File: config.mk
export PLATFORM = asap7
export DESIGN_NAME = keypad_scan_ctrl_flat
export DESIGN_NICKNAME = d
export VERILOG_FILES = /design/src/rtl/keypad_pkg.sv /design/src/rtl/keypad_scan_ctrl_if.sv /design/src/rtl/sync2.sv /design/src/rtl/keypad_scan_ctrl.sv /design/src/flat_wrapper.sv
export SDC_FILE = /design/constraint.sdc
export NUM_CORES = 1
export LEC_CHECK = 0
export ABC_AREA = 0
export BUFFER_PORTS_ARGS = -buffer_cell BUFx2_ASAP7_75t_R
export CAP_MARGIN = 10
export CORE_ASPECT_RATIO = 0.5
export CORE_MARGIN = 1
export CORE_UTILIZATION = 25
export CORNER = TC
export CTS_BUF_LIST = BUFx4_ASAP7_75t_R BUFx8_ASAP7_75t_R
export CTS_CLUSTER_DIAMETER = 10
export DETAILED_ROUTE_END_ITERATION = 7
export PLACE_DENSITY_LB_ADDON = 0.12
export SETUP_SLACK_MARGIN = 20.0
export SYNTH_ARGS = -nofsm -noshare
export SYNTH_HDL_FRONTEND = slang
export SYNTH_SLANG_ARGS = --single-unit
File: constraint.sdc
# times in ps, capacitances in fF
create_clock -name clk -period 310 [get_ports clk]
set_clock_uncertainty 5 [all_clocks]
set_input_delay 62 -clock clk [delete_from_list [all_inputs] [get_ports clk]]
set_output_delay 62 -clock clk [all_outputs]
set_load 1 [all_outputs]
File: src/rtl/keypad_pkg.sv
// Shared types and helpers for the 4x4 keypad scanner.
// Pure declarations; no timing or flow control of its own.
package keypad_pkg;

  typedef enum logic [1:0] {
    SCAN,
    DEBOUNCE,
    PRESSED
  } state_t;

  localparam logic [3:0] ROWS_IDLE = 4'hF;

  typedef struct packed {
    logic       single;
    logic [1:0] idx;
  } onehot0_t;

  // Locates the low bit of an active-low row pattern; single is set only when exactly one row is low.
  function automatic onehot0_t onehot0_idx(input logic [3:0] v);
    onehot0_t r;
    int       zeros;
    r     = '0;
    zeros = 0;
    for (int i = 0; i < 4; i++) begin
      if (!v[i]) begin
        zeros = zeros + 1;
        r.idx = 2'(i);
      end
    end
    r.single = (zeros == 1);
    return r;
  endfunction

endpackage

File: src/rtl/keypad_scan_ctrl_if.sv
// Keypad pin and key-event bundle between the scanner and its neighbours.
// No latency; key events are single-cycle pulses with no backpressure.
interface keypad_scan_ctrl_if;
  logic [3:0] row;
  logic [3:0] col;
  logic [3:0] key_code;
  logic       key_valid;
  logic       key_held;

  modport master (
    input  row,
    output col, key_code, key_valid, key_held
  );

  modport slave (
    output row,
    input  col, key_code, key_valid, key_held
  );
endinterface

File: src/rtl/sync2.sv
// Two-flop synchronizer for asynchronous level inputs, resetting to all ones.
// Latency 2 cycles; no flow control.
module sync2 #(
  parameter int WIDTH = 4
) (
  input  logic             clk,
  input  logic             reset,
  input  logic [WIDTH-1:0] d,
  output logic [WIDTH-1:0] q
);

  logic [WIDTH-1:0] meta;

  always_ff @(posedge clk) begin
    if (reset) begin
      meta <= '1;
      q    <= '1;
    end else begin
      meta <= d;
      q    <= meta;
    end
  end

endmodule

File: src/rtl/keypad_scan_ctrl.sv
// 4x4 keypad scanner: one column driven low per dwell, rows debounced over DB_N dwell samples.
// key_valid follows the accepting sample tick by one cycle; events cannot be stalled by the consumer.
module keypad_scan_ctrl
  import keypad_pkg::*;
#(
  parameter int SCAN_DIV = 1000,
  parameter int DB_N     = 4
) (
  input logic              clk,
  input logic              reset,
  keypad_scan_ctrl_if.master kp
);

  localparam int              DIV_W    = $clog2(SCAN_DIV);
  localparam logic [DIV_W-1:0] DIV_LAST = DIV_W'(SCAN_DIV - 1);
  localparam logic [3:0]       DB_LAST  = 4'(DB_N);

  logic [3:0]       row_s;
  logic [DIV_W-1:0] div_cnt;
  logic             tick;
  state_t           state, state_nxt;
  logic [1:0]       col_idx, col_idx_nxt;
  logic [3:0]       pat, pat_nxt;
  logic [3:0]       cnt, cnt_nxt;
  logic [3:0]       rel_cnt, rel_cnt_nxt;
  logic [3:0]       key_code_nxt;
  logic             key_valid_nxt;
  onehot0_t         pat_dec;

  sync2 #(.WIDTH(4)) u_sync (
    .clk   (clk),
    .reset (reset),
    .d     (kp.row),
    .q     (row_s)
  );

  assign tick    = (div_cnt == DIV_LAST);
  assign pat_dec = onehot0_idx(pat);

  always_ff @(posedge clk) begin
    if (reset) begin
      div_cnt <= '0;
    end else if (tick) begin
      div_cnt <= '0;
    end else begin
      div_cnt <= div_cnt + DIV_W'(1);
    end
  end

  always_ff @(posedge clk) begin
    if (reset) begin
      state        <= SCAN;
      col_idx      <= 2'd0;
      pat          <= ROWS_IDLE;
      cnt          <= 4'd0;
      rel_cnt      <= 4'd0;
      kp.key_code  <= 4'd0;
      kp.key_valid <= 1'b0;
    end else begin
      state        <= state_nxt;
      col_idx      <= col_idx_nxt;
      pat          <= pat_nxt;
      cnt          <= cnt_nxt;
      rel_cnt      <= rel_cnt_nxt;
      kp.key_code  <= key_code_nxt;
      kp.key_valid <= key_valid_nxt;
    end
  end

  always_comb begin
    state_nxt     = state;
    col_idx_nxt   = col_idx;
    pat_nxt       = pat;
    cnt_nxt       = cnt;
    rel_cnt_nxt   = rel_cnt;
    key_code_nxt  = kp.key_code;
    key_valid_nxt = 1'b0;
    if (tick) begin
      case (state)
        SCAN: begin
          if (row_s == ROWS_IDLE) begin
            col_idx_nxt = col_idx + 2'd1;
          end else begin
            pat_nxt   = row_s;
            cnt_nxt   = 4'd1;
            state_nxt = DEBOUNCE;
          end
        end
        DEBOUNCE: begin
          if (row_s == pat) begin
            cnt_nxt = cnt + 4'd1;
            if (cnt_nxt == DB_LAST) begin
              if (pat_dec.single) begin
                state_nxt     = PRESSED;
                key_code_nxt  = {pat_dec.idx, col_idx};
                key_valid_nxt = 1'b1;
              end else begin
                // Chorded rows are ambiguous; move on without an event.
                state_nxt   = SCAN;
                col_idx_nxt = col_idx + 2'd1;
              end
            end
          end else if (row_s == ROWS_IDLE) begin
            state_nxt = SCAN;
          end else begin
            pat_nxt = row_s;
            cnt_nxt = 4'd1;
          end
        end
        PRESSED: begin
          rel_cnt_nxt = (row_s == ROWS_IDLE) ? rel_cnt + 4'd1 : 4'd0;
          if (rel_cnt_nxt == DB_LAST) begin
            state_nxt   = SCAN;
            col_idx_nxt = col_idx + 2'd1;
            rel_cnt_nxt = 4'd0;
          end
        end
        default: state_nxt = SCAN;
      endcase
    end
  end

  assign kp.col      = ~(4'b0001 << col_idx);
  assign kp.key_held = (state == PRESSED);

endmodule

File: src/flat_wrapper.sv
// flat-port wrapper written by rule: the top's interface ports become plain ports
module keypad_scan_ctrl_flat import keypad_pkg::*;
#(
  parameter int SCAN_DIV = 1000,
  parameter int DB_N     = 4
)
  (clk, reset, kp_row, kp_col, kp_key_code, kp_key_valid, kp_key_held);
  keypad_scan_ctrl_if kp_i ();
  input logic clk;
  input logic reset;
  input wire logic [$bits(kp_i.row)-1:0] kp_row;
  output wire logic [$bits(kp_i.col)-1:0] kp_col;
  output wire logic [$bits(kp_i.key_code)-1:0] kp_key_code;
  output wire logic [$bits(kp_i.key_valid)-1:0] kp_key_valid;
  output wire logic [$bits(kp_i.key_held)-1:0] kp_key_held;
  assign kp_i.row = kp_row;
  assign kp_col = kp_i.col;
  assign kp_key_code = kp_i.key_code;
  assign kp_key_valid = kp_i.key_valid;
  assign kp_key_held = kp_i.key_held;
  keypad_scan_ctrl #(.SCAN_DIV(SCAN_DIV), .DB_N(DB_N)) u_core (.clk(clk), .reset(reset), .kp(kp_i));
endmodule
==> metrics, run 1 <==
Vias/cell 5.91; Final Critical Period 307 ps; internal power 201 uW; pre-CTS setup slack -6.10 ps; antenna viol nets, final 0; DR top layer M5; synthesized cell area 26.7 um2; total power 263 uW; Post-Synthesis Cells 208; Synth-to-Final Area Change 24.4%; M3 wire length 222 um; Cell Pwr Density 7920 mW/mm2; DRC 0; worst min path class in2reg; clk sink count 39; Detail Placement HPWL 380 um; Switch Pwr 62.2 uW; Die Area 155 um2; post-route cell area 33.3 um2; Tcrit/Tclk final 99.2%; IO Pins 16; final core occ 32.5%; core area 102 um2; Max Clk Rate 3250 MHz; slowest CP cell OR5x1; DR pass1 iterations 3; via count 1843; M2 WL 250 um; final hold slack 21.0 ps; Yosys warnings 1; syn nets 214; number of global-route vias before repair 1767; Final nets 265; DIE HEIGHT 9.31 um; Max stage delay on crit path 61 ps; first-pass GRT wire length 829 um; placed cell area 31.1 um2; cts bufs inserted 5; hold_buf cts 0; Slew headroom 79.6%; Max Cap Viol 0; CP Class reg2reg; P_leak 34.8 nW; Setup crit end kind flip-flop; total gr overflow 0; Least-Margin Pin Slew 65.2 ps; Placer Congestion 0.528; sw frac 23.6%; final cell count without fillers 312; share of cells above drive strength 1 40.4%; crit-path cells OR3x1 > OR5x1 > BUFx6f > AO21x1 > OR5x1 > XNOR2x1 > AND2x2; ys async rst share 0%; All-Layer GR Usage 4.24%; Port Buffer Count 15; M4 Routed Length 32 um; Final Hold Vio Count 0; Setup TNS Final 0 ps; CTS H-tree depth 2; Cell Rows 26; outcome finished clean; die width 16.6 um; antenna diode count 0; Detailed Route WL 520 um; sequential-to-total area share from yosys stat 42.5%; crit-path max FO 7; Initial Utilization 26.1%; CP arrival 349 ps; Gate power share 6.8%; DR WL/cell 1.67 um; ys flop type DFFHQNx1; Skew-Pair Late Insertion Delay 57 ps; Final setup viols 0; Detailed Route Iter0 Violations 30; worst setup margin 2.59 ps; clock slew at reported path FFs 23 ps; CTS tree done; Worst EP required 351 ps; Pins Over Slew Limit 0; Root Buffer BUFx4; most used cell, CP OR5x1; sequential share of power 57.5%; syn avg cell area 0.129 um2; clock group share of total power 35.7%; largest net degree at the start of global routing 19; Seq cells post-synth 39; RSZ-0062 raised after global routing true; startpoint types flip-flop; Cells after DPL 290; worst vdd ir 1.72 mV; Synth cell types 23; Longest Clk Path Bufs 2
cell usage in the layout (no fill, tap or decap), types with 8 or more instances in the layout:
cell,synthesis,layout
NAND2x1,28,27
BUFx2,5,16
OR4x1,9,9
OA211x2,8,8
AND3x1,16,16
INVx1,23,22
OR2x2,11,11
AND2x2,11,10
DFFHQNx1,39,39
BUFx3,1,31
AO21x1,11,11
worst paths after layout:
kind	slack (ps)	start	depth (start not counted)	endpoint
worst max-delay path	3	u_core.div_cnt[2]	7	u_core.col_idx[1]
worst min register to register	41	u_core.u_sync.meta[3]	1	u_core.u_sync.q[3]
worst min-delay path	21	kp_row[3]	2	u_core.u_sync.meta[3]
worst max register to register	3	u_core.div_cnt[2]	7	u_core.col_idx[1]
what timing repair did:
item,in CTS,in global routing
setup endpoints to repair,18,19
pin swaps,13,12
setup buffers,2,12
resized for setup,0,7
state kept, by name (all words and copies together), names as in the netlist:
name / cells
u_core.u_sync.q: 4
u_core.cnt: 4
u_core.rel_cnt: 4
u_core.div_cnt: 10
u_core.kp.key_valid: 1
u_core.kp.key_code: 4
u_core.u_sync.meta: 4
u_core.state: 2
u_core.col_idx: 2
u_core.pat: 4
cells by family (layout without fill, tap and decap cells):
kind of cell,after synthesis,count (layout),share of synthesized area (%)
simple gates,100,100,34.2
xor+xnor,8,8,4.85
flops,39,39,42.5
compound gates,32,32,12.9
buf+inv,29,81,5.45
power by group through the flow:
stage               clock, mW  combinational, mW  sequential (mW)
global route            0.101             0.0188            0.152
floorplan                   0             0.0113            0.158
finish                 0.0940             0.0178            0.152
CTS                    0.0967             0.0169            0.152
global placement            0             0.0161            0.158
detailed placement          0             0.0161            0.158
critical path: cells and delay by family, from the launching register on:
kind | cells | cell delay [ps]
compound gates | 1 | 25
simple gates | 4 | 168
flops | 1 | 57
xor+xnor | 1 | 15
buf+inv | 1 | 27
cell usage after synthesis (5+ instances only):
cell type  number  area share (%)
DFFHQNx1       39              43
NAND2x1        28             9.2
INVx1          23             3.8
AND3x1         16             5.2
AND2x2         11             3.6
AO21x1         11             3.6
OR2x2          11             3.6
OR4x1           9             3.4
OA211x2         8             3.5
OR3x1           8             2.6
NOR2x1          7             2.3
AOI21x1         5             2.2
BUFx2           5             1.4
OA21x2          5             1.9
OR5x1           5             2.2
XNOR2x2         5             3.0
metal layers:
metal | GRT usage (%) | vias up
M1 | - | 803
M3 | 7.48 | 61
M6 | 0 | 0
M7 | 0 | -
M4 | 1.87 | 12
M5 | 1.57 | 0
M2 | 9.85 | 967
layout make-up:
type	count	area (um2)
Inverter	23	1.05
Timing Repair Buffer	50	4.32
Sequential cell	39	11.4
Fill cell	483	69.1
Multi-Input combinational cell	140	14.2
Tap cell	52	1.52
Clock buffer	6	0.685
Clock inverter	2	0.131
(Power assumes the default switching activity.)
==> run 2: changes to the inputs <==
--- a/config.mk
+++ b/config.mk
@@ -15,7 +15,6 @@
 export CTS_BUF_LIST = BUFx4_ASAP7_75t_R BUFx8_ASAP7_75t_R
 export CTS_CLUSTER_DIAMETER = 10
 export DETAILED_ROUTE_END_ITERATION = 7
-export PLACE_DENSITY_LB_ADDON = 0.12
 export SETUP_SLACK_MARGIN = 20.0
 export SYNTH_ARGS = -nofsm -noshare
 export SYNTH_HDL_FRONTEND = slang
==> constraint.sdc (replaced) <==
# times in ps, capacitances in fF
create_clock -name clk -period 360 [get_ports clk]
set_clock_uncertainty 5 [all_clocks]
set_input_delay 72 -clock clk [delete_from_list [all_inputs] [get_ports clk]]
set_output_delay 72 -clock clk [all_outputs]
set_load 0.5 [all_outputs]
==> run 2 against run 1 <==
Effect of this change: global-route usage down 0.85 points; sequential share of layout area up 3.6 points; critical path type unchanged; highest routed layer unchanged; die area unchanged; design area down 9.6%.
==> metrics, run 2 (synthesis results as in run 1) <==
outcome finished clean (unchanged); worst vdd ir 1.72 mV (about the same); Die Area 155 um2 (unchanged); Vias/cell 6.12 (was 5.91); CP Class reg2reg (unchanged); Setup crit start u_core.div_cnt[2] (unchanged); setup bufs post-CTS 0 (was 2); grt peak-use layer M2 (unchanged); leading cell types in the layout, fill and taps excluded 39 x DFFHQNx1, 28 x NAND2x1, 23 x INVx1, 16 x AND3x1, 15 x BUFx2 (was 39 x DFFHQNx1, 31 x BUFx3, 27 x NAND2x1, 22 x INVx1); placed cell area 29.3 um2 (was 31.1 um2); antenna viol nets, final 0 (unchanged); RSZ-0062 raised after global routing false (was true); via count 1720 (was 1843); Final Hold Vio Count 0 (unchanged); die width 16.6 um (unchanged); Port Buffer Count 15 (unchanged); max reg flops 10 (unchanged); DRC 0 (unchanged); share of cells above drive strength 1 30.6% (was 40.4%); All-Layer GR Usage 3.39% (was 4.24%); cts bufs inserted 5 (unchanged); Pins Over Slew Limit 0 (unchanged); Final Critical Period 329 ps (was 307 ps); M2 Use GR 7.92% (was 9.85%); # fillers 456 (was 483); Multi-input gate area 13.9 um2 (was 14.2 um2); hold_buf cts 0 (unchanged); last element of the critical path u_core.rel_cnt[2] (was u_core.col_idx[1]); setup slack, reg-to-reg 31 ps (was 3 ps); Slew headroom 72.9% (was 79.6%); Root Buffer BUFx4 (unchanged); post-route cell area 30.1 um2 (was 33.3 um2); GR Util M3 6.11% (was 7.48%); Max Clk Rate 3040 MHz (was 3250 MHz); Cell Pwr Density 7280 mW/mm2 (was 7920 mW/mm2); Longest Clk Path Bufs 2 (unchanged); RR Startpoint u_core.div_cnt[2] (unchanged); Final nets 234 (was 265); total gr overflow 0 (unchanged); worst min path class in2reg (unchanged); Skew-Pair Late Insertion Delay 57 ps (about the same); DR WL/cell 1.47 um (was 1.67 um); Setup crit end kind flip-flop (unchanged); Detailed Route WL 412 um (was 520 um); DR pass1 iterations 4 (was 3); Placer Congestion 0.521 (was 0.528); Max Cap Viol 0 (unchanged); Detail Placement HPWL 313 um (was 380 um); Synth-to-Final Area Change 12.5% (was 24.4%); CTS H-tree depth 2 (unchanged); Worst R2R End u_core.rel_cnt[2] (was u_core.col_idx[1]); core area 102 um2 (unchanged); P_leak 27.8 nW (was 34.8 nW); Worst EP required 398 ps (was 351 ps); antenna diode count 0 (unchanged); Least-Margin Pin Slew 86.8 ps (was 65.2 ps); CP arrival 367 ps (was 349 ps); Detailed Route Iter0 Violations 45 (was 30); clock slew at reported path FFs 25 ps (was 23 ps); number of global-route vias before repair 1622 (was 1767); largest net degree at the start of global routing 15 (was 19); Reg with most FFs u_core.div_cnt (unchanged); Final setup viols 0 (unchanged); clk sink count 39 (unchanged); Cell Rows 26 (unchanged); Initial Utilization 26.1% (unchanged); startpoint types flip-flop (unchanged); register area 11.4 um2 (unchanged); Setup TNS Final 0 ps (unchanged); worst r2r path cells 6 (was 7); crit-path max FO 9 (was 7); IO Pins 16 (unchanged); CTS tree done (unchanged); first-pass GRT wire length 703 um (was 829 um); commonest non-fill, non-tap cell in the layout DFFHQNx1 (unchanged); Tcrit/Tclk final 91.5% (was 99.2%); M4 Use GR 1.02% (was 1.87%); DIE HEIGHT 9.31 um (unchanged)
[run 2: worst min-delay path by stage]
stage                          startpoint               endpoint  slack, ps  depth (start not counted)
finish                          kp_row[3]  u_core.u_sync.meta[3]         31                          2
global route                    kp_row[1]  u_core.u_sync.meta[1]         28                          2
CTS                             kp_row[3]  u_core.u_sync.meta[3]         30                          2
detailed placement  u_core.u_sync.meta[2]     u_core.u_sync.q[2]         41                          1
global placement    u_core.u_sync.meta[0]     u_core.u_sync.q[0]         41                          1
floorplan           u_core.u_sync.meta[0]     u_core.u_sync.q[0]         41                          1
[run 2: final cells by class]
type / count / share of cell area [%]
sequential: 39 / 37.8
clock buffer: 6 / 2.04
multi-input combinational: 140 / 46.3
inverter: 23 / 3.34
clock inverter: 2 / 0.485
timing repair buffer: 19 / 4.99
tap: 52 / 5.04
[run 2: timing repair]
item,CTS,global route
setup endpoints to repair,0,1
gates resized for setup,0,1
endpoints found under the hold margin,0,0
[run 2: worst max-delay path, stage by stage (launching register included)]
cell and delay [ps]:
DFFHQNx1 64, OR3x1 41, OR5x2 74, OR3x1 37, OR2x2 29, OR5x1 50, AOI21x1 14
[run 2: layer usage]
layer	wire (um)	share of wire (%)	vias up
M3	189	46	49
M2	188	46	912
M7	0	0	-
M1	-	-	741
M4	18	4.4	18
M6	0	0	0
M5	16	3.9	0
[run 2: where the power goes]
group / internal, mW / switching (mW) / leakage, nW
clock: 0.0321 / 0.0429 / 0.870
sequential: 0.129 / 0.00133 / 8.54
combinational: 0.00661 / 0.00682 / 18.4
total: 0.168 / 0.0510 / 27.8
[run 2: through the flow]
stage / util, % / hold WS [ps] / std cells / setup slack (ps) / power (mW)
after CTS: 29.4 / 30.4 / 281 / 27.9 / 0.221
after global placement: 28.6 / 41.1 / 273 / 30.2 / 0.149
after global routing: 29.4 / 28.3 / 281 / 24.8 / 0.225
after floorplan: - / 40.7 / 208 / 35.1 / 0.146
final: 29.4 / 31.5 / 281 / 30.8 / 0.219
after detailed placement: 28.6 / 41.2 / 273 / 27.4 / 0.149
==> run 3: changes to the inputs <==
--- a/config.mk
+++ b/config.mk
@@ -10,12 +10,14 @@
 export CAP_MARGIN = 10
 export CORE_ASPECT_RATIO = 0.5
 export CORE_MARGIN = 1
-export CORE_UTILIZATION = 25
+export CORE_UTILIZATION = 55
 export CORNER = TC
 export CTS_BUF_LIST = BUFx4_ASAP7_75t_R BUFx8_ASAP7_75t_R
 export CTS_CLUSTER_DIAMETER = 10
 export DETAILED_ROUTE_END_ITERATION = 7
+export PLACE_DENSITY = 0.76
 export SETUP_SLACK_MARGIN = 20.0
 export SYNTH_ARGS = -nofsm -noshare
 export SYNTH_HDL_FRONTEND = slang
 export SYNTH_SLANG_ARGS = --single-unit
+export TNS_END_PERCENT = 20
==> run 3 against run 2 <==
Effect of this change: hold slack worse by 0.90 ps; routed wire length increased by 0.49%; critical path depth unchanged; cell count is 6.0% lower; sequential share of layout area increased by 0.63 points; critical path type unchanged; critical endpoint is now u_core.rel_cnt[3]; highest routed layer unchanged.
==> metrics, run 3 (synthesis results as in run 1) <==
Skew-Pair Late Insertion Delay 56 ps (was 57 ps); Slew headroom 72.4% (was 72.9%); DRC 0 (unchanged); Least-Margin Pin Slew 88.2 ps (was 86.8 ps); M4 Use GR 2.99% (was 1.02%); Setup crit end kind flip-flop (unchanged); core area 45.1 um2 (was 102 um2); CP Class reg2reg (unchanged); antenna viol nets, final 0 (unchanged); M2 Use GR 15.9% (was 7.92%); CTS tree done (unchanged); max reg flops 10 (unchanged); RSZ-0062 raised after global routing false (unchanged); crit-path cells OR4x1 > OR5x2 > OR3x1 > OR2x2 > OR5x1 > AOI21x1 (was OR3x1 > OR5x2 > OR3x1 > OR2x2 > OR5x1 > AOI21x1); Pins Over Slew Limit 0 (unchanged); P_leak 28.0 nW (was 27.8 nW); Gate power share 6.3% (was 6.1%); DR pass1 iterations 3 (was 4); IO Pins 16 (unchanged); CP Buf/Inv Count 0 (unchanged); sequential share of power 60.7% (was 59.6%); Detail Placement HPWL 308 um (was 313 um); CP Depth 6 (unchanged); Final setup viols 0 (unchanged); final core occ 65.6% (was 29.4%); Longest Clk Path Bufs 2 (unchanged); outcome finished clean (unchanged); internal power 164 uW (was 168 uW); startpoint types flip-flop (unchanged); clk sink count 39 (unchanged); total gr overflow 0 (unchanged); die width 11.9 um (was 16.6 um); hold_buf cts 0 (unchanged); clock slew at reported path FFs 24 ps (was 25 ps); Switch Pwr 51.4 uW (was 51.0 uW); Setup TNS Final 0 ps (unchanged); All-Layer GR Usage 6.71% (was 3.39%); Final Critical Period 332 ps (was 329 ps); Final Hold Vio Count 0 (unchanged); worst min path class in2reg (unchanged); Synth-to-Final Area Change 10.6% (was 12.5%); first-pass GRT wire length 722 um (was 703 um); Tcrit/Tclk final 92.1% (was 91.5%); commonest non-fill, non-tap cell in the layout DFFHQNx1 (unchanged); Vias/cell 6.64 (was 6.12); Max stage delay on crit path 73 ps (was 74 ps); cts bufs inserted 5 (unchanged); worst hold path stage count 2 (unchanged); worst r2r path cells 6 (unchanged); largest net degree at the start of global routing 18 (was 15); grt peak-use layer M2 (unchanged); DIE HEIGHT 6.93 um (was 9.31 um); Max Cap Viol 0 (unchanged); antenna diode count 0 (unchanged); Cell Rows 17 (was 26); leading cell types in the layout, fill and taps excluded 39 x DFFHQNx1, 28 x NAND2x1, 23 x INVx1, 16 x AND3x1, 15 x BUFx2 (unchanged); Placer Congestion 0.554 (was 0.521); Detailed Route Iter0 Violations 31 (was 45); clock group share of total power 33.0% (was 34.2%); Max Clk Rate 3020 MHz (was 3040 MHz); # fillers 236 (was 456); share of cells above drive strength 1 30.9% (was 30.6%); number of global-route vias before repair 1708 (was 1622); Worst EP required 398 ps (about the same); Multi-input gate area 13.9 um2 (unchanged); Cell Pwr Density 7270 mW/mm2 (was 7280 mW/mm2); worst vdd ir 2.00 mV (was 1.72 mV); crit-path max FO 9 (unchanged); register area 11.4 um2 (unchanged); Root Buffer BUFx4 (unchanged); CTS H-tree depth 2 (unchanged); slowest CP cell OR5x2 (unchanged); Die Area 82.2 um2 (was 155 um2); Detailed Route WL 414 um (was 412 um); GR Util M3 12.4% (was 6.11%); DR WL/cell 1.57 um (was 1.47 um); Crit path max-delay family simple AND/OR/NAND/NOR gates (unchanged); Port Buffer Count 15 (unchanged); sw frac 23.9% (was 23.3%); Initial Utilization 59.3% (was 26.1%); via count 1752 (was 1720); CP arrival 369 ps (was 367 ps); Reg with most FFs u_core.div_cnt (unchanged); Final nets 236 (was 234)
## run 3: final cells by class
type | count | share of cell area (%)
Clock inverter | 2 | 0.542
Multi-Input combinational cell | 140 | 47.1
Tap cell | 34 | 3.35
Sequential cell | 39 | 38.4
Inverter | 23 | 3.40
Clock buffer | 5 | 1.72
Timing Repair Buffer | 21 | 5.47
## run 3: layer usage
metal / share of wire (%) / wire (um)
M7: 0 / 0
M5: 1.4 / 6
M3: 46 / 190
M4: 7.7 / 32
M2: 44 / 183
M6: 0 / 0
## run 3: through the flow
stage | setup slack (ps) | area (um2) | instances | hold slack [ps] | total power [mW]
after global routing | 20.8 | 29.6 | 264 | 27.6 | 0.220
after CTS | 25.4 | 29.5 | 263 | 30.7 | 0.215
after global placement | 31.8 | 28.8 | 256 | 41.4 | 0.149
after floorplan | 35.1 | 26.7 | 208 | 40.7 | 0.146
final | 28.4 | 29.6 | 264 | 30.5 | 0.215
after detailed placement | 25.1 | 28.8 | 256 | 41.3 | 0.149
## run 3: timing repair
| action | in CTS | in global routing |
|---|---|---|
| setup buffers | 0 | 1 |
| endpoints found under the setup margin | 0 | 2 |
| gates resized for setup | 0 | 1 |
## run 3: final timing paths
check             slack (ps)                    end             startpoint
setup / recovery          28      u_core.rel_cnt[3]      u_core.div_cnt[6]
setup reg to reg          28      u_core.rel_cnt[3]      u_core.div_cnt[6]
hold / removal            31  u_core.u_sync.meta[2]              kp_row[2]
hold reg to reg           41     u_core.u_sync.q[0]  u_core.u_sync.meta[0]
## run 3: power groups by stage
stage,sequential (mW),clock (mW),combinational [mW]
after floorplan,0.136,0,0.00945
after global placement,0.136,0,0.0130
after detailed placement,0.136,0,0.0132
after CTS,0.131,0.0714,0.0132
after global routing,0.131,0.0751,0.0142
final,0.131,0.0710,0.0135
